The PDK used here is ASAP7 with modified .lib files: the timing, capacitance and power values were changed, while the .lef, .gds and wire RC files are unchanged. All results below are for the modified .lib, and differ from what the original PDK gives.

`src/rtl/fifo_uart_pkg.sv`:
```
// -----------------------------------------------------------------------------
// fifo_uart_pkg
// Shared definitions for the FIFO-fed UART transmitter: FSM state encoding,
// default data/count widths matching the byte FIFO, and line levels for the
// start and stop bits.
// -----------------------------------------------------------------------------
package fifo_uart_pkg;

  localparam int DATA_W_DEF = 8;
  localparam int CNT_W_DEF  = 5;

  localparam logic START_BIT = 1'b0;
  localparam logic STOP_BIT  = 1'b1;

  typedef enum logic [2:0] {
    IDLE,
    REQ,
    LOAD,
    START,
    DATA,
    STOP
  } state_e;

endpackage : fifo_uart_pkg

```
`src/rtl/baud_gen.sv`:
```
// -----------------------------------------------------------------------------
// baud_gen
// Free-running bit-period counter. Counts 0..CLKS_PER_BIT-1 and flags the last
// cycle of each bit period. The transmitter pulses clear on every state entry
// so each state starts a fresh bit period.
//
// Ports:
//   clk      in   system clock
//   rst      in   asynchronous active-low reset
//   clear    in   restart the bit period (counter to 0 next cycle)
//   bit_tick out  high on the final cycle of a bit period
// -----------------------------------------------------------------------------
module baud_gen #(
  parameter int CLKS_PER_BIT = 16
) (
  input  logic clk,
  input  logic rst,
  input  logic clear,
  output logic bit_tick
);

  localparam int CW = (CLKS_PER_BIT > 1) ? $clog2(CLKS_PER_BIT) : 1;
  localparam logic [CW-1:0] LAST = CW'(CLKS_PER_BIT - 1);

  logic [CW-1:0] cnt_q, cnt_d;

  always_comb begin
    if (clear || cnt_q == LAST) cnt_d = '0;
    else                        cnt_d = cnt_q + 1'b1;
  end

  // NOTE: state registers use non-blocking assignments so every flop samples
  // pre-edge values regardless of process evaluation order.
  always_ff @(posedge clk or negedge rst) begin
    if (!rst) cnt_q <= '0;
    else      cnt_q <= cnt_d;
  end

  assign bit_tick = (cnt_q == LAST);

endmodule : baud_gen

```
`src/rtl/fifo_uart_tx.sv`:
```
// -----------------------------------------------------------------------------
// fifo_uart_tx
// Read-side consumer of the 8-bit byte FIFO. While enabled, it pops one byte
// whenever the FIFO is non-empty and sends it as an 8N1 UART frame, LSB first.
//
// Ports:
//   clk          in   system clock
//   rst          in   asynchronous active-low reset
//   tx_en        in   permit new frames to start
//   fifo_count   in   FIFO occupancy (sampled only while idle)
//   fifo_dout    in   FIFO read data, valid the cycle after fifo_en_out
//   fifo_en_out  out  single-cycle pop request
//   txd          out  registered serial line, idles high
//   busy         out  high whenever a frame is being fetched or sent
//   tx_done      out  pulse on the last cycle of the stop bit
// -----------------------------------------------------------------------------
module fifo_uart_tx
  import fifo_uart_pkg::*;
#(
  parameter int CLKS_PER_BIT = 16,
  parameter int DATA_W       = DATA_W_DEF,
  parameter int CNT_W        = CNT_W_DEF
) (
  input  logic              clk,
  input  logic              rst,
  input  logic              tx_en,
  input  logic [CNT_W-1:0]  fifo_count,
  input  logic [DATA_W-1:0] fifo_dout,
  output logic              fifo_en_out,
  output logic              txd,
  output logic              busy,
  output logic              tx_done
);

  localparam int IDX_W = (DATA_W > 1) ? $clog2(DATA_W) : 1;
  localparam logic [IDX_W-1:0] LAST_IDX = IDX_W'(DATA_W - 1);

  state_e            state_q, state_d;
  logic [DATA_W-1:0] shift_q, shift_d;
  logic [IDX_W-1:0]  bit_idx_q, bit_idx_d;
  logic              txd_q, txd_d;
  logic              bit_tick;
  logic              baud_clear;

  // Restart the bit period whenever the state is about to change.
  assign baud_clear = (state_d != state_q);

  baud_gen #(
    .CLKS_PER_BIT (CLKS_PER_BIT)
  ) u_baud_gen (
    .clk      (clk),
    .rst      (rst),
    .clear    (baud_clear),
    .bit_tick (bit_tick)
  );

  // NOTE: every signal written here gets a default first, so no path through
  // the case statement can leave a value unassigned and infer a latch.
  always_comb begin
    state_d     = state_q;
    shift_d     = shift_q;
    bit_idx_d   = bit_idx_q;
    fifo_en_out = 1'b0;
    tx_done     = 1'b0;
    busy        = (state_q != IDLE);

    unique case (state_q)
      IDLE: begin
        if (tx_en && fifo_count != '0) state_d = REQ;
      end
      REQ: begin
        fifo_en_out = 1'b1;
        state_d     = LOAD;
      end
      LOAD: begin
        shift_d   = fifo_dout;
        bit_idx_d = '0;
        state_d   = START;
      end
      START: begin
        if (bit_tick) state_d = DATA;
      end
      DATA: begin
        if (bit_tick) begin
          shift_d = shift_q >> 1;
          if (bit_idx_q == LAST_IDX) state_d = STOP;
          else                       bit_idx_d = bit_idx_q + 1'b1;
        end
      end
      STOP: begin
        if (bit_tick) begin
          tx_done = 1'b1;
          state_d = IDLE;
        end
      end
      default: state_d = IDLE;
    endcase

    // The line level is decoded from the next state and registered, so txd
    // changes exactly on state/bit boundaries and never glitches.
    unique case (state_d)
      START:   txd_d = START_BIT;
      DATA:    txd_d = shift_d[0];
      default: txd_d = STOP_BIT;
    endcase
  end

  // NOTE: the asynchronous reset forces the line high at once, abandoning any
  // frame in flight; the captured byte is deliberately dropped.
  always_ff @(posedge clk or negedge rst) begin
    if (!rst) begin
      state_q   <= IDLE;
      shift_q   <= '0;
      bit_idx_q <= '0;
      txd_q     <= STOP_BIT;
    end else begin
      state_q   <= state_d;
      shift_q   <= shift_d;
      bit_idx_q <= bit_idx_d;
      txd_q     <= txd_d;
    end
  end

  assign txd = txd_q;

endmodule : fifo_uart_tx

```
`config.mk`:
```
export PLATFORM = asap7
export DESIGN_NAME = fifo_uart_tx
export DESIGN_NICKNAME = d
export VERILOG_FILES = /design/src/rtl/fifo_uart_pkg.sv /design/src/rtl/baud_gen.sv /design/src/rtl/fifo_uart_tx.sv
export SDC_FILE = /design/constraint.sdc
export NUM_CORES = 1
export LEC_CHECK = 0
export BUFFER_PORTS_ARGS = -buffer_cell BUFx2_ASAP7_75t_R
export CAP_MARGIN = 15
export CORE_ASPECT_RATIO = 2
export CORE_MARGIN = 1
export CORE_UTILIZATION = 40
export CORNER = WC
export CTS_CLUSTER_DIAMETER = 5
export DETAILED_ROUTE_END_ITERATION = 8
export PLACE_DENSITY_LB_ADDON = 0.3
export SLEW_MARGIN = 20
export SYNTH_ARGS = -nofsm -noshare
export SYNTH_HDL_FRONTEND = slang
export SYNTH_HIERARCHICAL = 1
export SYNTH_MINIMUM_KEEP_SIZE = 0
export SYNTH_SLANG_ARGS = --single-unit
export WC_NLDM_LIB_FILES = /design/modified/asap7sc7p5t_AO_RVT_SS_nldm_211120.lib /design/modified/asap7sc7p5t_INVBUF_RVT_SS_nldm_220122.lib /design/modified/asap7sc7p5t_OA_RVT_SS_nldm_211120.lib /design/modified/asap7sc7p5t_SIMPLE_RVT_SS_nldm_211120.lib /design/modified/asap7sc7p5t_SEQ_RVT_SS_nldm_220123.lib
```
`constraint.sdc`:
```
# times in ps, capacitances in fF
create_clock -name clk -period 1240 [get_ports clk]
set_input_delay 62 -clock clk [delete_from_list [all_inputs] [get_ports clk]]
set_output_delay 62 -clock clk [all_outputs]
set_load 5 [all_outputs]
```
`asap7_excerpts/config.mk`:
```
# Excerpt of asap7/config.mk
# The design's config.mk overrides what is set with ?=.
export DONT_USE_CELLS          = *x1p*_ASAP7* *xp*_ASAP7*
export DONT_USE_CELLS          += SDF* ICG*
export PLACE_DENSITY ?= 0.60
export MIN_ROUTING_LAYER       ?= M2
export MIN_CLK_ROUTING_LAYER   ?= M4
export MAX_ROUTING_LAYER       ?= M7
```
`asap7_excerpts/tech.lef`:
```
# Excerpt of asap7/lef/asap7_tech_1x_201209.lef
LAYER M1
  TYPE ROUTING ;
  DIRECTION VERTICAL ;
  PITCH 0.036 ;
  WIDTH 0.018 ;
END M1
LAYER M2
  TYPE ROUTING ;
  DIRECTION HORIZONTAL ;
  WIDTH 0.018 ;
  PITCH 0.045 0.036 ;
END M2
LAYER M3
  TYPE ROUTING ;
  DIRECTION VERTICAL ;
  PITCH 0.036 ;
  WIDTH 0.018 ;
END M3
LAYER M4
  TYPE ROUTING ;
  DIRECTION HORIZONTAL ;
  PITCH 0.048 ;
  WIDTH 0.024 ;
END M4
LAYER M5
  TYPE ROUTING ;
  DIRECTION VERTICAL ;
  PITCH 0.048 ;
  WIDTH 0.024 ;
END M5
LAYER M6
  TYPE ROUTING ;
  DIRECTION HORIZONTAL ;
  PITCH 0.064 ;
  WIDTH 0.032 ;
END M6
LAYER M7
  TYPE ROUTING ;
  DIRECTION VERTICAL ;
  PITCH 0.064 ;
  WIDTH 0.032 ;
  TYPE ROUTING ;
  DIRECTION VERTICAL ;
END M7
# Excerpt of asap7/lef/asap7sc7p5t_28_R_1x_220121a.lef
SITE asap7sc7p5t
  CLASS CORE ;
  SIZE 0.054 BY 0.270 ;
END asap7sc7p5t
```
`asap7_excerpts/setRC.tcl`:
```
# Excerpt of asap7/setRC.tcl
# kohm/um and fF/um, for estimates until the routed wires are extracted.
set_layer_rc -layer M2 -resistance 4.62311E-02 -capacitance 1.84542E-01
set_layer_rc -layer M3 -resistance 3.63251E-02 -capacitance 1.53955E-01
set_layer_rc -layer M4 -resistance 2.03083E-02 -capacitance 1.89434E-01
set_layer_rc -layer M5 -resistance 1.93005E-02 -capacitance 1.71593E-01
set_layer_rc -layer M6 -resistance 1.18619E-02 -capacitance 1.76146E-01
set_layer_rc -layer M7 -resistance 1.25311E-02 -capacitance 1.47030E-01
set_wire_rc -signal -resistance 3.23151E-02 -capacitance 1.73323E-01
set_wire_rc -clock -resistance 5.13971E-02 -capacitance 1.44549E-01
```
`asap7_excerpts/modified/cells.lib`:
```
/* modified .lib (not the original values) */
/* Excerpt of the modified library that the flow read. It holds, for a selection of cell families,
   the type with the most instances after synthesis (run 1). Some cells of the worst setup path
   after layout (run 1) are included. Delay tables are given for some arcs of that path, cut to the
   rows and columns near its slews and loads. Further tables are examples, with their first few
   index points only. All files have the units and conditions of the first. Everything else is left
   out. */
/* /design/modified/asap7sc7p5t_AO_RVT_SS_nldm_211120.lib (modified) */
library (asap7sc7p5t_AO_RVT_SS_nldm_211120) {
  delay_model : table_lookup;
  capacitive_load_unit (1,ff);
  leakage_power_unit : "1pW";
  time_unit : "1ps";
  voltage_unit : "1V";
  nom_voltage : 0.63;
  lu_table_template (delay_template_7x7_x1) {
    variable_1 : input_net_transition;
    variable_2 : total_output_net_capacitance;
  }
  power_lut_template (power_template_7x7_x1) {
    variable_1 : input_transition_time;
    variable_2 : total_output_net_capacitance;
  }
  cell (AO21x1_ASAP7_75t_R) {
    area : 0.08748;
    leakage_power () {
      value : 3175.18;
    }
    pin (Y) {
      direction : output;
      function : "(A1 * A2) + (B)";
      max_capacitance : 46.08;
      timing () {
        related_pin : "A1";
        timing_sense : positive_unate;
        timing_type : combinational;
        cell_rise (delay_template_7x7_x1) {
          index_1 ("5, 10, 20");
          index_2 ("0.72, 1.44, 2.88");
          values ( \
            "25.5116, 30.9403, 40.9421", \
            "26.8171, 32.249, 42.2494", \
            "29.3421, 34.7386, 44.7423" \
          );
        }
      }
      internal_power () {
        related_pin : "B";
        when : "(!A1 * !A2)";
        rise_power (power_template_7x7_x1) {
          index_1 ("5, 10");
          index_2 ("0.72, 1.44, 2.88");
          values ( \
            "0.0833931, 0.0861288, 0.0882195", \
            "0.0809775, 0.083819, 0.0861072" \
          );
        }
      }
    }
    pin (A1) {
      direction : input;
      capacitance : 0.545376;
    }
    pin (A2) {
      direction : input;
      capacitance : 0.559947;
    }
    pin (B) {
      direction : input;
      capacitance : 0.560889;
    }
  }
}
/* /design/modified/asap7sc7p5t_INVBUF_RVT_SS_nldm_220122.lib (modified) */
library (asap7sc7p5t_INVBUF_RVT_SS_nldm_211120) {
  lu_table_template (delay_template_7x7_x1) {
    variable_1 : input_net_transition;
    variable_2 : total_output_net_capacitance;
  }
  power_lut_template (power_template_7x7_x1) {
    variable_1 : input_transition_time;
    variable_2 : total_output_net_capacitance;
  }
  cell (BUFx6f_ASAP7_75t_R) {
    area : 0.1458;
    leakage_power () {
      value : 7637.91;
    }
    pin (Y) {
      direction : output;
      function : "A";
      max_capacitance : 184.32;
      timing () {
        related_pin : "A";
        timing_sense : positive_unate;
        timing_type : combinational;
        cell_rise (delay_template_7x7_x1) {
          index_1 ("5, 10, 20");
          index_2 ("2.88, 5.76");
          values ( \
            "15.8108, 18.7274", \
            "17.2753, 20.2415", \
            "20.0895, 22.9818" \
          );
        }
      }
    }
    pin (A) {
      direction : input;
      capacitance : 1.09686;
    }
  }
  cell (INVx1_ASAP7_75t_R) {
    area : 0.04374;
    leakage_power () {
      value : 1103.17;
    }
    pin (Y) {
      direction : output;
      function : "!A";
      max_capacitance : 46.08;
      timing () {
        related_pin : "A";
        timing_sense : negative_unate;
        timing_type : combinational;
        cell_rise (delay_template_7x7_x1) {
          index_1 ("10, 20, 40");
          index_2 ("1.44, 2.88");
          values ( \
            "11.3333, 17.7269", \
            "13.8199, 20.2278", \
            "18.5101, 25.465" \
          );
        }
      }
      internal_power () {
        related_pin : "A";
        rise_power (power_template_7x7_x1) {
          index_1 ("5, 10, 20");
          index_2 ("0.72, 1.44, 2.88");
          values ( \
            "0.0814966, 0.0827547, 0.0836491", \
            "0.079167, 0.0809602, 0.0820145", \
            "0.0764975, 0.0777373, 0.0790585" \
          );
        }
      }
    }
    pin (A) {
      direction : input;
      capacitance : 0.648218;
    }
  }
}
/* /design/modified/asap7sc7p5t_OA_RVT_SS_nldm_211120.lib (modified) */
library (asap7sc7p5t_OA_RVT_SS_nldm_211120) {
  lu_table_template (delay_template_7x7_x1) {
    variable_1 : input_net_transition;
    variable_2 : total_output_net_capacitance;
  }
  cell (OA211x2_ASAP7_75t_R) {
    area : 0.11664;
    leakage_power () {
      value : 3142.61;
    }
    pin (Y) {
      direction : output;
      function : "(A1 * B * C) + (A2 * B * C)";
      max_capacitance : 92.16;
      timing () {
        related_pin : "A1";
        timing_sense : positive_unate;
        timing_type : combinational;
        cell_fall (delay_template_7x7_x1) {
          index_1 ("20, 40");
          index_2 ("1.44, 2.88");
          values ( \
            "37.6028, 41.9931", \
            "40.958, 45.3517" \
          );
        }
      }
    }
    pin (A1) {
      direction : input;
      capacitance : 0.466094;
    }
    pin (A2) {
      direction : input;
      capacitance : 0.495845;
    }
    pin (B) {
      direction : input;
      capacitance : 0.37589;
    }
    pin (C) {
      direction : input;
      capacitance : 0.386411;
    }
  }
}
/* /design/modified/asap7sc7p5t_SIMPLE_RVT_SS_nldm_211120.lib (modified) */
library (asap7sc7p5t_SIMPLE_RVT_SS_nldm_211120) {
  lu_table_template (delay_template_7x7_x1) {
    variable_1 : input_net_transition;
    variable_2 : total_output_net_capacitance;
  }
  cell (AND3x1_ASAP7_75t_R) {
    area : 0.08748;
    leakage_power () {
      value : 2156.15;
    }
    pin (Y) {
      direction : output;
      function : "(A * B * C)";
      max_capacitance : 46.08;
    }
    pin (A) {
      direction : input;
      capacitance : 0.515748;
    }
    pin (B) {
      direction : input;
      capacitance : 0.480465;
    }
    pin (C) {
      direction : input;
      capacitance : 0.479722;
    }
  }
  cell (AND3x2_ASAP7_75t_R) {
    area : 0.10206;
    pin (Y) {
      direction : output;
      function : "(A * B * C)";
      max_capacitance : 92.16;
      timing () {
        related_pin : "A";
        timing_sense : positive_unate;
        timing_type : combinational;
        cell_rise (delay_template_7x7_x1) {
          index_1 ("20, 40");
          index_2 ("1.44, 2.88");
          values ( \
            "33.8075, 38.9718", \
            "38.7542, 43.9081" \
          );
        }
      }
    }
    pin (A) {
      direction : input;
      capacitance : 0.515184;
    }
    pin (B) {
      direction : input;
      capacitance : 0.478913;
    }
    pin (C) {
      direction : input;
      capacitance : 0.509689;
    }
  }
  cell (NOR2x1_ASAP7_75t_R) {
    area : 0.08748;
    leakage_power () {
      value : 1731.24;
    }
    pin (Y) {
      direction : output;
      function : "(!A * !B)";
      max_capacitance : 46.08;
      timing () {
        related_pin : "B";
        timing_sense : negative_unate;
        timing_type : combinational;
        cell_rise (delay_template_7x7_x1) {
          index_1 ("10, 20, 40, 80");
          index_2 ("5.76, 11.52");
          values ( \
            "31.2377, 56.2416", \
            "33.3154, 58.1329", \
            "37.6149, 62.5104", \
            "46.4602, 71.3034" \
          );
        }
      }
    }
    pin (A) {
      direction : input;
      capacitance : 1.02482;
    }
    pin (B) {
      direction : input;
      capacitance : 1.04166;
    }
  }
  cell (OR3x1_ASAP7_75t_R) {
    area : 0.08748;
    leakage_power () {
      value : 1742.52;
    }
    pin (Y) {
      direction : output;
      function : "(A) + (B) + (C)";
      max_capacitance : 46.08;
      timing () {
        related_pin : "B";
        timing_sense : positive_unate;
        timing_type : combinational;
        cell_fall (delay_template_7x7_x1) {
          index_1 ("5, 10, 20, 40, 80, 160");
          index_2 ("1.44, 2.88");
          values ( \
            "45.0469, 53.5332", \
            "46.0901, 54.5722", \
            "48.071, 56.5577", \
            "52.176, 60.6266", \
            "59.4338, 68.187", \
            "69.8557, 78.9069" \
          );
        }
      }
    }
    pin (A) {
      direction : input;
      capacitance : 0.587622;
    }
    pin (B) {
      direction : input;
      capacitance : 0.546666;
    }
    pin (C) {
      direction : input;
      capacitance : 0.547224;
    }
  }
  cell (TIEHIx1_ASAP7_75t_R) {
    area : 0.04374;
    leakage_power () {
      value : 2.34732;
    }
    pin (H) {
      direction : output;
      function : "1";
    }
  }
  cell (XOR2x2_ASAP7_75t_R) {
    area : 0.16038;
    leakage_power () {
      value : 6846.38;
    }
    pin (Y) {
      direction : output;
      function : "(A * !B) + (!A * B)";
      max_capacitance : 92.16;
      timing () {
        related_pin : "A";
        timing_sense : positive_unate;
        timing_type : combinational;
        when : "!B";
        cell_rise (delay_template_7x7_x1) {
          index_1 ("5, 10, 20");
          index_2 ("1.44, 2.88");
          values ( \
            "29.1569, 34.5461", \
            "30.4426, 35.8203", \
            "32.6573, 38.0348" \
          );
        }
      }
    }
    pin (A) {
      direction : input;
      capacitance : 0.83031;
    }
    pin (B) {
      direction : input;
      capacitance : 0.883133;
    }
  }
}
/* /design/modified/asap7sc7p5t_SEQ_RVT_SS_nldm_220123.lib (modified) */
library (asap7sc7p5t_SEQ_RVT_SS_nldm_220123) {
  lu_table_template (delay_template_7x7) {
    variable_1 : input_net_transition;
    variable_2 : total_output_net_capacitance;
  }
  power_lut_template (passive_power_template_7x1) {
    variable_1 : input_transition_time;
  }
  cell (DFFASRHQNx1_ASAP7_75t_R) {
    area : 0.37908;
    leakage_power () {
      value : 5646.19;
    }
    pin (QN) {
      direction : output;
      function : "IQN";
      max_capacitance : 46.08;
      timing () {
        related_pin : "CLK";
        timing_sense : non_unate;
        timing_type : rising_edge;
        cell_fall (delay_template_7x7) {
          index_1 ("20, 40, 80, 160");
          index_2 ("2.88, 5.76");
          values ( \
            "117.093, 139.076", \
            "124.491, 146.459", \
            "136.318, 158.309", \
            "153.074, 175.068" \
          );
        }
      }
    }
    pin (CLK) {
      direction : input;
      capacitance : 0.572856;
      internal_power () {
        when : "(!D * !RESETN * !SETN * !QN)";
        rise_power (passive_power_template_7x1) {
          index_1 ("5, 10");
          values ( \
            "0.178305, 0.176985" \
          );
        }
      }
    }
    pin (D) {
      direction : input;
      capacitance : 0.696711;
    }
    pin (RESETN) {
      direction : input;
      capacitance : 0.929313;
    }
    pin (SETN) {
      direction : input;
      capacitance : 1.35486;
    }
    ff (IQN,IQNN) {
      clear : "!SETN";
      clocked_on : "CLK";
      next_state : "!D";
      preset : "!RESETN";
    }
  }
}
```
# results with the modified .lib
# [Use of the excerpt's cells after synthesis (run 1)]
[synth_cells_by_type] cell_type="DFFASRHQNx1" n=19 total_area_um2=7.203
[synth_cells_by_type] cell_type="INVx1" n=17 total_area_um2=0.744
[synth_cells_by_type] cell_type="AO21x1" n=9 total_area_um2=0.787
[synth_cells_by_type] cell_type="AND3x1" n=7 total_area_um2=0.612
[synth_cells_by_type] cell_type="OR3x1" n=6 total_area_um2=0.525
[synth_cells_by_type] cell_type="BUFx6f" n=4 total_area_um2=0.583
[synth_cells_by_type] cell_type="NOR2x1" n=4 total_area_um2=0.350
[synth_cells_by_type] cell_type="OA211x2" n=3 total_area_um2=0.350
[synth_cells_by_type] cell_type="TIEHIx1" n=2 total_area_um2=0.087
[synth_cells_by_type] cell_type="XOR2x2" n=1 total_area_um2=0.160
[synth_cells_by_type] cell_type="AND3x2" n=1 total_area_um2=0.102
[synth_cells_by_type] cell_type="types not in the excerpt (20)" n=36 total_area_um2=4.287
[synth_cells_by_type] cell_type="all cells" n=109 total_area_um2=15.790

# [Worst setup path after layout (run 1), arc by arc]
# Loads are pin plus wire capacitance. Wire resistance can move a delay away from a plain table lookup.
[layout_launch] path_kind="register -> register" launch_clk_at_ps=56.1
[layout_path_arcs] cell_type="DFFASRHQNx1" pins="CLK -> QN" edges="rise -> fall" input_wire_delay_ps=0.0 input_transition_ps=52.5 load_cap_fF=5.19 cell_delay_ps=145.6
[layout_path_arcs] cell_type="OR3x1" pins="B -> Y" edges="fall -> fall" input_wire_delay_ps=0.3 input_transition_ps=90.8 load_cap_fF=1.85 cell_delay_ps=63.2
[layout_path_arcs] cell_type="NOR2x1" pins="B -> Y" edges="fall -> rise" input_wire_delay_ps=0.2 input_transition_ps=30.5 load_cap_fF=7.77 cell_delay_ps=43.8
[layout_path_arcs] cell_type="INVx1" pins="A -> Y" edges="rise -> fall" input_wire_delay_ps=0.9 input_transition_ps=84.3 load_cap_fF=2.58 cell_delay_ps=29.2
[layout_path_arcs] cell_type="OA211x2" pins="A1 -> Y" edges="fall -> fall" input_wire_delay_ps=0.1 input_transition_ps=32.0 load_cap_fF=1.72 cell_delay_ps=40.4
[layout_path_arcs] cell_type="OR4x1" pins="D -> Y" edges="fall -> fall" input_wire_delay_ps=0.1 input_transition_ps=19.7 load_cap_fF=4.49 cell_delay_ps=80.1
[layout_path_arcs] cell_type="AND3x1" pins="B -> Y" edges="fall -> fall" input_wire_delay_ps=0.2 input_transition_ps=58.8 load_cap_fF=0.60 cell_delay_ps=28.1
[layout_path_arcs] cell_type="OR3x1" pins="B -> Y" edges="fall -> fall" input_wire_delay_ps=0.0 input_transition_ps=11.4 load_cap_fF=1.85 cell_delay_ps=48.6
[layout_path_arcs] cell_type="INVx1" pins="A -> Y" edges="fall -> rise" input_wire_delay_ps=0.2 input_transition_ps=28.9 load_cap_fF=1.76 cell_delay_ps=17.3
[layout_path_arcs] cell_type="AND3x2" pins="A -> Y" edges="rise -> rise" input_wire_delay_ps=0.1 input_transition_ps=22.6 load_cap_fF=0.74 cell_delay_ps=31.9
[layout_path_end] t_arrival_ps=586.5 required_time_ps=1275.0 setup_slack_ps=688.5

# results with the modified .lib
==> run metrics, run 1 <==
final hold violation count=0; nature of the critical path startpoint=flop; Diodes inserted=0; WL/cell=1.400 um; asr flop ratio synth=100.0%; Final period util=44.48%; worst path arrival time=587 ps; CTS buffer count=3; post-CTS setup buffers=0; DRT Wirelength=287 um; first-iteration detailed-routing DRC count=33; leak pwr=254.4 nW; nets=158; Slew Limit Fails=0; Hold Crit Class=in -> async; switching fraction of total power=44.38%; CTS Hold Bufs=0; RSZ-0062 raised after global routing=no; global route overflow=0; reg2reg path depth=9; critical path type=reg -> reg; ANT nets after route=0; PortBufs=19; first-pass GRT wire length=481 um; cell area after synthesis=15.79 sq um; Seq/Total Area, Yosys=45.61%; CP Max Fanout=13; residual DRC count=0; CTS tree=done; Pint=0.03273 mW; combinational power share=47.0%; core area=37.79 sq um; dpl hpwl=230.3 um; final setup fails=0; crit end category=flop; Switch Pwr=0.02632 mW; row cnt=32; setup tns final=0 ps; Total Power=0.05930 mW; synth warn=33; max cap viols=0; WP data required=1275 ps; final clock skew=6.692 ps; worst-margin pin slew=159.5 ps; root buf cell=BUFx2; RD Place Congestion=0.5237; DR vias=1089; Mean Syn Cell Area=0.1449 sq um; die height=10.88 um; number of distinct library cells after synthesis=31; clk slew on worst S/H paths=53 ps; global-route usage over all layers=5.240%; flop and latch count out of synthesis=19; fraction of layout cells with a size suffix above 1=26.24%; reg2reg setup slack=688 ps; Initial Utilization=41.78%; H-tree lvl count=1; status=finished, final reports clean; Main synth FF type=DFFASRHQNx1; # fillers=221; Flop pwr share=40.1%; fmax=1813 MHz; Vias/cell=5.312; DRT Pass-1 Iters=3; # clock sinks=19; vias in the first global route=1144; clock group share of total power=12.9%; pin count of the biggest net entering global routing=20; clock latency on the worst-skew pair=57 ps; fin crit period=551.5 ps; full die area=70.11 sq um; num ports=20; Area Overhead vs Synth=21.52%; Syn Inst Count=109; Max-slew headroom=50.16%; peak supply drop=0.001102 V; post-CTS sizing=0; worst hold slack=2.542 ps; Longest Clk Path Bufs=2; Power Dens Cells=3090 nW/um^2; Die Width=6.442 um
[per-layer routing]
| layer | share of wire, % | wire, um | global-route usage (%) | vias up |
|---|---|---|---|---|
| M6 | 0 | 0 | 0 | 0 |
| M2 | 30 | 85 | 8.693 | 592 |
| M4 | 4.5 | 13 | 1.376 | 22 |
| M7 | 0 | 0 | 0 | - |
| M5 | 7.3 | 21 | 2.941 | 0 |
| M1 | - | - | - | 428 |
| M3 | 58 | 167 | 12.11 | 47 |
[per-stage QoR]
stage	setup slack [ps]	cells	area, sq um	util (%)
finish	688.5	205	19.19	50.77
global route	675.6	205	19.19	50.77
CTS	690.1	205	19.19	50.77
detailed placement	694.5	201	18.87	49.92
global placement	707.6	201	18.87	49.92
floorplan	757.7	126	16.53	-
[cell type report]
class / count / area (sq um) / area share, %
Sequential cell: 19 / 7.203 / 37.54
Tie cell: 19 / 0.8311 / 4.331
Multi-Input combinational cell: 62 / 6.765 / 35.26
Clock inverter: 1 / 0.1021 / 0.5319
Tap cell: 64 / 1.866 / 9.726
Timing Repair Buffer: 19 / 1.385 / 7.219
Clock buffer: 3 / 0.2187 / 1.140
Inverter: 18 / 0.8165 / 4.255
[placed cells by master (no fill, tap or decap), types with 2 or more instances in the layout]
| cell | synthesis | layout |
|---|---|---|
| AOI211x1 | 4 | 4 |
| TIEHIx1 | 2 | 19 |
| AND2x2 | 3 | 3 |
| OR3x1 | 6 | 6 |
| BUFx2 | 3 | 22 |
| AOI21x1 | 2 | 2 |
| DFFASRHQNx1 | 19 | 19 |
| AO32x1 | 6 | 6 |
| AND4x1 | 4 | 4 |
| NOR2x1 | 4 | 4 |
| AO21x1 | 9 | 9 |
| INVx1 | 17 | 17 |
| AND3x1 | 7 | 7 |
| OA211x2 | 3 | 3 |
[worst max-delay path, stage by stage (launching register included)]
cell         delay (ps)
DFFASRHQNx1         146
OR3x1                63
NOR2x1               44
INVx1                29
OA211x2              40
OR4x1                80
AND3x1               28
OR3x1                49
INVx1                17
AND3x2               32
[worst paths after layout]
check / start / endpoint
setup / recovery: u_baud_gen/cnt_q[0]$_DFF_PN0_ / u_baud_gen/cnt_q[2]$_DFF_PN0_
hold / removal: rst / shift_q[7]$_DFFE_PN0P_
setup reg to reg: u_baud_gen/cnt_q[0]$_DFF_PN0_ / u_baud_gen/cnt_q[2]$_DFF_PN0_
hold reg to reg: bit_idx_q[2]$_DFFE_PN0P_ / bit_idx_q[2]$_DFFE_PN0P_
max in group asynchronous: rst / txd$_DFF_PN1_
min in group clk: fifo_dout[7] / shift_q[7]$_DFFE_PN0P_
[cells by family after synthesis]
| group | count (synthesis) | share of synthesized area (%) |
|---|---|---|
| compound gates | 30 | 22.90 |
| xor+xnor | 1 | 1.016 |
| buf+inv | 26 | 10.99 |
| flops | 19 | 45.61 |
| other cells | 2 | 0.5540 |
| simple gates | 31 | 18.93 |
[Yosys cell counts (2+ instances only)]
cell	count	area, sq um
INVx1	17	0.7436
AND4x1	4	0.4082
AND2x2	3	0.2624
BUFx2	3	0.2187
AOI21x1	2	0.2333
OA211x2	3	0.3499
TIEHIx1	2	0.08748
AO32x1	6	0.6998
AND3x1	7	0.6124
BUFx6f	4	0.5832
DFFASRHQNx1	19	7.203
OR3x1	6	0.5249
AO21x1	9	0.7873
NOR2x1	4	0.3499
AOI211x1	4	0.6998
[flip-flops by register name, summed over array words and instances, names as in the netlist]
register and count:
state_q 3, shift_q 8, u_baud_gen/cnt_q 4, bit_idx_q 3
txd 1
[power by group through the flow]
stage,clock network [mW],registers (mW),logic (mW)
6_report,0.00767,0.0238,0.0279
5_1_grt,0.00824,0.0243,0.0292
4_1_cts,0.00788,0.0238,0.0279
3_5_place_dp,0,0.0242,0.0277
3_3_place_gp,0,0.0239,0.0270
2_1_floorplan,0,0.0218,0.0284
(Power assumes the default switching activity.)
==> run 2: changes to the inputs <==
Clock period 1240 ps to 445 ps, I/O delays scaled along.
# results with the modified .lib
==> run 2 against run 1 <==
Against the previous run:
- first-iteration DRC count down 48%
- core utilization increased by 4.2 points
- clock skew decreased by 1.1 ps
- register-to-register slack worse by 670 ps
- sequential share of layout area decreased by 2.9 points
- cell area up 8.3%
- critical endpoint unchanged
- routed wire length up 6.3%
==> run metrics, run 2 (synthesized netlist as in run 1, its figures left out) <==
global-route usage over all layers=5.598% (was 5.240%); nets=177 (was 158); core area=37.79 sq um (unchanged); critical path type=reg -> reg (unchanged); most frequent cells in the layout=BUFx2, DFFASRHQNx1, TIEHIx1 (unchanged); vias in the first global route=1204 (was 1144); # clock sinks=19 (unchanged); leak pwr=302.5 nW (was 254.4 nW); WL/cell=1.362 um (was 1.400 um); DRT Wirelength=305 um (was 287 um); Initial Utilization=41.78% (unchanged); Largest regs=shift_q x8, u_baud_gen/cnt_q x4 (unchanged); CTS buffer count=3 (unchanged); fin crit period=430.3 ps (was 551.5 ps); worst r2r src=u_baud_gen/cnt_q[1]$_DFF_PN0_ (was u_baud_gen/cnt_q[0]$_DFF_PN0_); RSZ-0062 raised after global routing=no (unchanged); status=finished, final reports clean (unchanged); worst path arrival time=462 ps (was 587 ps); final clock skew=5.557 ps (was 6.692 ps); full die area=70.11 sq um (unchanged); PortBufs=19 (unchanged); root buf cell=BUFx2 (unchanged); Diodes inserted=0 (unchanged); max reg flops=8 (unchanged); Vias/cell=5.571 (was 5.312); ANT nets after route=0 (unchanged); CTS tree=done (unchanged); Slew Limit Fails=0 (unchanged); pin count of the biggest net entering global routing=19 (was 20); clock latency on the worst-skew pair=55 ps (was 57 ps); first-pass GRT wire length=514 um (was 481 um); most common cell after layout, fill and taps aside=BUFx2 (unchanged); CP Max Fanout=4 (was 13); max cap viols=0 (unchanged); Longest Clk Path Bufs=2 (unchanged); first-iteration detailed-routing DRC count=17 (was 33); Max-slew headroom=63.62% (was 50.16%); Biggest register=shift_q (unchanged); Total Power=0.1739 mW (was 0.05930 mW); nature of the critical path startpoint=flop (unchanged); Die Width=6.442 um (unchanged); Flop pwr share=34.0% (was 40.1%); row cnt=32 (unchanged); switching fraction of total power=42.06% (was 44.38%); Pint=0.1005 mW (was 0.03273 mW); DRT Pass-1 Iters=2 (was 3); WP data required=477 ps (was 1275 ps); global route overflow=0 (unchanged); num ports=20 (unchanged); final hold violation count=0 (unchanged); Power Dens Cells=8370 nW/um^2 (was 3090 nW/um^2); Final period util=96.69% (was 44.48%); Switch Pwr=0.07315 mW (was 0.02632 mW); Final Core Density=54.98% (was 50.77%); Worst Hold Depth=3; fraction of layout cells with a size suffix above 1=35.63% (was 26.24%); peak supply drop=0.002319 V (was 0.001102 V); worst-margin pin slew=116.4 ps (was 159.5 ps); reg2reg path depth=9 (unchanged); dpl hpwl=232.9 um (was 230.3 um); Hold Crit Start=fifo_dout[7]; # fillers=227 (was 221); Area Overhead vs Synth=31.58% (was 21.52%); final setup fails=0 (unchanged); combinational power share=53.7% (was 47.0%); die height=10.88 um (unchanged); crit end category=flop (unchanged); RR Endpoint=u_baud_gen/cnt_q[2]$_DFF_PN0_ (unchanged); H-tree lvl count=1 (unchanged); RD Place Congestion=0.5538 (was 0.5237); reg2reg setup slack=15 ps (was 688 ps); residual DRC count=0 (unchanged); Hold EP=shift_q[7]$_DFFE_PN0P_; Hold Crit Class=in -> reg (was in -> async); DR vias=1248 (was 1089); fmax=2324 MHz (was 1813 MHz); clk slew on worst S/H paths=46 ps (was 53 ps); clock group share of total power=12.4% (was 12.9%)
## run 2: per-stage QoR
step           hold slack, ps  std cells  instance area (sq um)  setup TNS, ps  setup WS (ps)
6_report                6.037        224                  20.78              0          14.75
4_1_cts                 6.086        222                  20.59              0          8.074
3_5_place_dp            40.85        211                  19.74              0          12.11
5_1_grt                 3.398        224                  20.78              0          3.776
3_3_place_gp            40.36        211                  19.74              0          17.05
2_1_floorplan          -23.59        126                  16.53         -82.42         -28.95
## run 2: layer usage
metal	up-vias	wire length [um]	global-route usage [%]
M1	466	-	-
M4	9	28	1.915
M2	701	94	10.15
M5	0	8	2.364
M6	0	0	0
M7	-	0	0
M3	72	173	12.53
## run 2: how the worst max path moves through the flow
stage                                               end                          start  slack, ps
after global placement    u_baud_gen/cnt_q[2]$_DFF_PN0_  u_baud_gen/cnt_q[2]$_DFF_PN0_         17
after global routing      u_baud_gen/cnt_q[2]$_DFF_PN0_  u_baud_gen/cnt_q[0]$_DFF_PN0_          4
after detailed placement  u_baud_gen/cnt_q[2]$_DFF_PN0_  u_baud_gen/cnt_q[0]$_DFF_PN0_         12
after floorplan           u_baud_gen/cnt_q[2]$_DFF_PN0_  u_baud_gen/cnt_q[1]$_DFF_PN0_        -29
final                     u_baud_gen/cnt_q[2]$_DFF_PN0_  u_baud_gen/cnt_q[1]$_DFF_PN0_         15
after CTS                 u_baud_gen/cnt_q[2]$_DFF_PN0_  u_baud_gen/cnt_q[0]$_DFF_PN0_          8
## run 2: power by group through the flow
stage	logic [mW]	clock network (mW)	registers (mW)
floorplan	0.0787	0	0.0607
global placement	0.0898	0	0.0598
detailed placement	0.0906	0	0.0602
CTS	0.0918	0.0218	0.0592
global route	0.0980	0.0227	0.0601
finish	0.0933	0.0215	0.0591
## run 2: what timing repair did
action,in CTS,in global routing
setup buffers,0,2
gates resized for setup,0,1
hold buffers,7,0
setup endpoints to repair,0,1
endpoints found under the hold margin,20,0
## run 2: layout make-up
type	count	area (sq um)	share of cell area (%)
Tie cell	19	0.8311	4.000
Clock buffer	4	0.3353	1.614
Multi-Input combinational cell	62	6.765	32.56
Sequential cell	19	7.203	34.67
Timing Repair Buffer	38	2.945	14.18
Inverter	18	0.8311	4.000
Tap cell	64	1.866	8.982
## run 2: critical path, stage by stage, from the launching register on
cell and delay, ps:
DFFASRHQNx1 110, OR3x1 55, NOR2x1 21, INVx2 13, OA211x2 38, OR4x1 53
AND3x1 21, OR3x1 48, INVx1 17, AND3x2 32
==> run 3: changes to the inputs <==
Settings changed: PLACE_DENSITY_LB_ADDON 0.3 to 0.08.
# results with the modified .lib
==> run 3 against run 2 <==
Against the previous run:
- setup slack lost 4.2 ps
- routed wire length increased by 3.3%
- die area did not move
- first-iteration DRC count is 18% higher
- global-route usage is 0.10 points higher
- core utilization shrank 0.93 points
- worst hold slack worse by 5.9 ps
- clock skew is 0.077 ps lower
- non-clock buffer count shrank 4
- cell count is 1.8% lower
- register-to-register slack worse by 4 ps
- sequential share of layout area increased by 0.59 points
- critical path type unchanged
==> run metrics, run 3 (synthesized netlist as in run 1, its figures left out) <==
residual DRC count=0 (unchanged); CTS tree=done (unchanged); Biggest register=shift_q (unchanged); WL/cell=1.432 um (was 1.362 um); leak pwr=290.0 nW (was 302.5 nW); row cnt=32 (unchanged); vias in the first global route=1178 (was 1204); first-pass GRT wire length=519 um (was 514 um); full die area=70.11 sq um (unchanged); core area=37.79 sq um (unchanged); Max-slew headroom=62.63% (was 63.62%); slowest stage cell, crit path=DFFASRHQNx1 (unchanged); clock latency on the worst-skew pair=54 ps (was 55 ps); RD Place Congestion=0.5278 (was 0.5538); final clock skew=5.480 ps (was 5.557 ps); WP data required=476 ps (was 477 ps); RSZ-0062 raised after global routing=no (unchanged); wire length on M3=181 um (was 173 um); Finished Layout Cells=220 (was 224); worst-margin pin slew=119.6 ps (was 116.4 ps); status=finished, final reports clean (unchanged); worst r2r src=u_baud_gen/cnt_q[0]$_DFF_PN0_ (was u_baud_gen/cnt_q[1]$_DFF_PN0_); Longest Clk Path Bufs=2 (unchanged); die height=10.88 um (unchanged); M4 wire len=20 um (was 28 um); post-CTS setup buffers=0 (unchanged); # fillers=245 (was 227); ANT nets after route=0 (unchanged); peak per-stage delay on the critical path=111 ps (was 110 ps); max cap viols=0 (unchanged); fmax=2302 MHz (was 2324 MHz); Initial Utilization=41.78% (unchanged); root buf cell=BUFx2 (unchanged); Diodes inserted=0 (unchanged); clk slew on worst S/H paths=46 ps (about the same); Final period util=97.62% (was 96.69%); nature of the critical path startpoint=flop (unchanged); placed cell count=210 (was 211); global-route usage over all layers=5.699% (was 5.598%); # clock sinks=19 (unchanged); Hold Crit Class=in -> async (was in -> reg); Slew Limit Fails=0 (unchanged); DRT Wirelength=315 um (was 305 um); worst path arrival time=466 ps (was 462 ps); Largest regs=shift_q x8, u_baud_gen/cnt_q x4 (unchanged); fraction of layout cells with a size suffix above 1=33.33% (was 35.63%); Vias/cell=5.350 (was 5.571); final hold violation count=0 (unchanged); Power Dens Cells=8435 nW/um^2 (was 8370 nW/um^2); worst hold slack=0.1850 ps (was 6.037 ps); Area Overhead vs Synth=29.36% (was 31.58%); reg2reg setup slack=11 ps (was 15 ps); DR vias=1177 (was 1248); global route overflow=0 (unchanged); CP Max Fanout=4 (unchanged); dpl hpwl=240.2 um (was 232.9 um); CTS buffer count=3 (unchanged); most common cell after layout, fill and taps aside=BUFx2 (unchanged); setup tns final=0 ps (unchanged); Final Core Density=54.05% (was 54.98%); crit end category=flop (unchanged); nets=173 (was 177); DRT Pass-1 Iters=2 (unchanged); fin crit period=434.4 ps (was 430.3 ps); max reg flops=8 (unchanged); num ports=20 (unchanged); H-tree lvl count=1 (unchanged); pin count of the biggest net entering global routing=19 (unchanged); most frequent cells in the layout=BUFx2, DFFASRHQNx1, TIEHIx1 (unchanged); first-iteration detailed-routing DRC count=20 (was 17); PortBufs=19 (unchanged); crit path cell chain=OR3x1, NOR2x1, INVx1, OA211x2, OR4x1, AND3x1, OR3x1, INVx1, AND3x2 (was OR3x1, NOR2x1, INVx2, OA211x2, OR4x1, AND3x1, OR3x1, INVx1, AND3x2); peak supply drop=0.003049 V (was 0.002319 V); M2 wire length=107 um (was 94 um); final setup fails=0 (unchanged); worst setup path startpoint=u_baud_gen/cnt_q[0]$_DFF_PN0_ (was u_baud_gen/cnt_q[1]$_DFF_PN0_); critical path type=reg -> reg (unchanged); Die Width=6.442 um (unchanged)
==> run 3: cell count changes in the layout (fill, tap and decap cells not counted), sizes merged <==
cell,delta
BUF,-4
==> run 3: metrics by stage <==
| step | total power, mW | instance area (sq um) | setup slack, ps |
|---|---|---|---|
| floorplan | 0.1393 | 16.53 | -28.95 |
| global placement | 0.1499 | 19.65 | 21.61 |
| detailed placement | 0.1513 | 19.65 | 14.94 |
| CTS | 0.1732 | 20.43 | 10.99 |
| global route | 0.1789 | 20.43 | 3.250 |
| finish | 0.1723 | 20.43 | 10.59 |
==> run 3: path summary, 6_finish.rpt <==
kind,cells past startpoint,end
setup / recovery,9,u_baud_gen/cnt_q[2]$_DFF_PN0_
hold / removal,5,txd$_DFF_PN1_
setup reg to reg,9,u_baud_gen/cnt_q[2]$_DFF_PN0_
hold reg to reg,1,bit_idx_q[2]$_DFFE_PN0P_
max in group asynchronous,5,shift_q[2]$_DFFE_PN0P_
min in group clk,3,shift_q[7]$_DFFE_PN0P_
==> run 3: timing repair <==
item | CTS | global route
resized for setup | 0 | 0
hold endpoints to repair | 20 | 0
hold buffers | 6 | 0
==> run 3: cell type report <==
type	count	area, sq um	area share, %
clock buffers	4	0.3353	1.642
inverters	18	0.8165	3.997
multi-input cells	62	6.765	33.12
flip-flops and latches	19	7.203	35.26
well taps	64	1.866	9.136
tie cells	19	0.8311	4.069
repair buffers	34	2.610	12.78
==> run 3: where the power goes <==
part / leakage [nW] / switching, mW / internal, mW
Clock: 6.68 / 0.0142 / 0.00721
Sequential: 60.9 / 0.00907 / 0.0496
Combinational: 222 / 0.0497 / 0.0422
==> run 3: worst max-delay path: cells and delay by family, from the launching register on <==
kind	cells	cell delay, ps
AND/OR/NAND/NOR	6	227
AO/OA/AOI/OAI	1	39
flip-flops	1	111
buffers and inverters	2	33
==> run 3: routing by layer <==
layer  vias to the layer above  share of wire, %  track usage [%]
M1                         458                 -                -
M2                         660                34            10.14
M3                          52                57            13.26
M4                           7               6.3            1.915
M5                           0               1.9            1.961
M6                           0                 0                0
M7                           -                 0                0
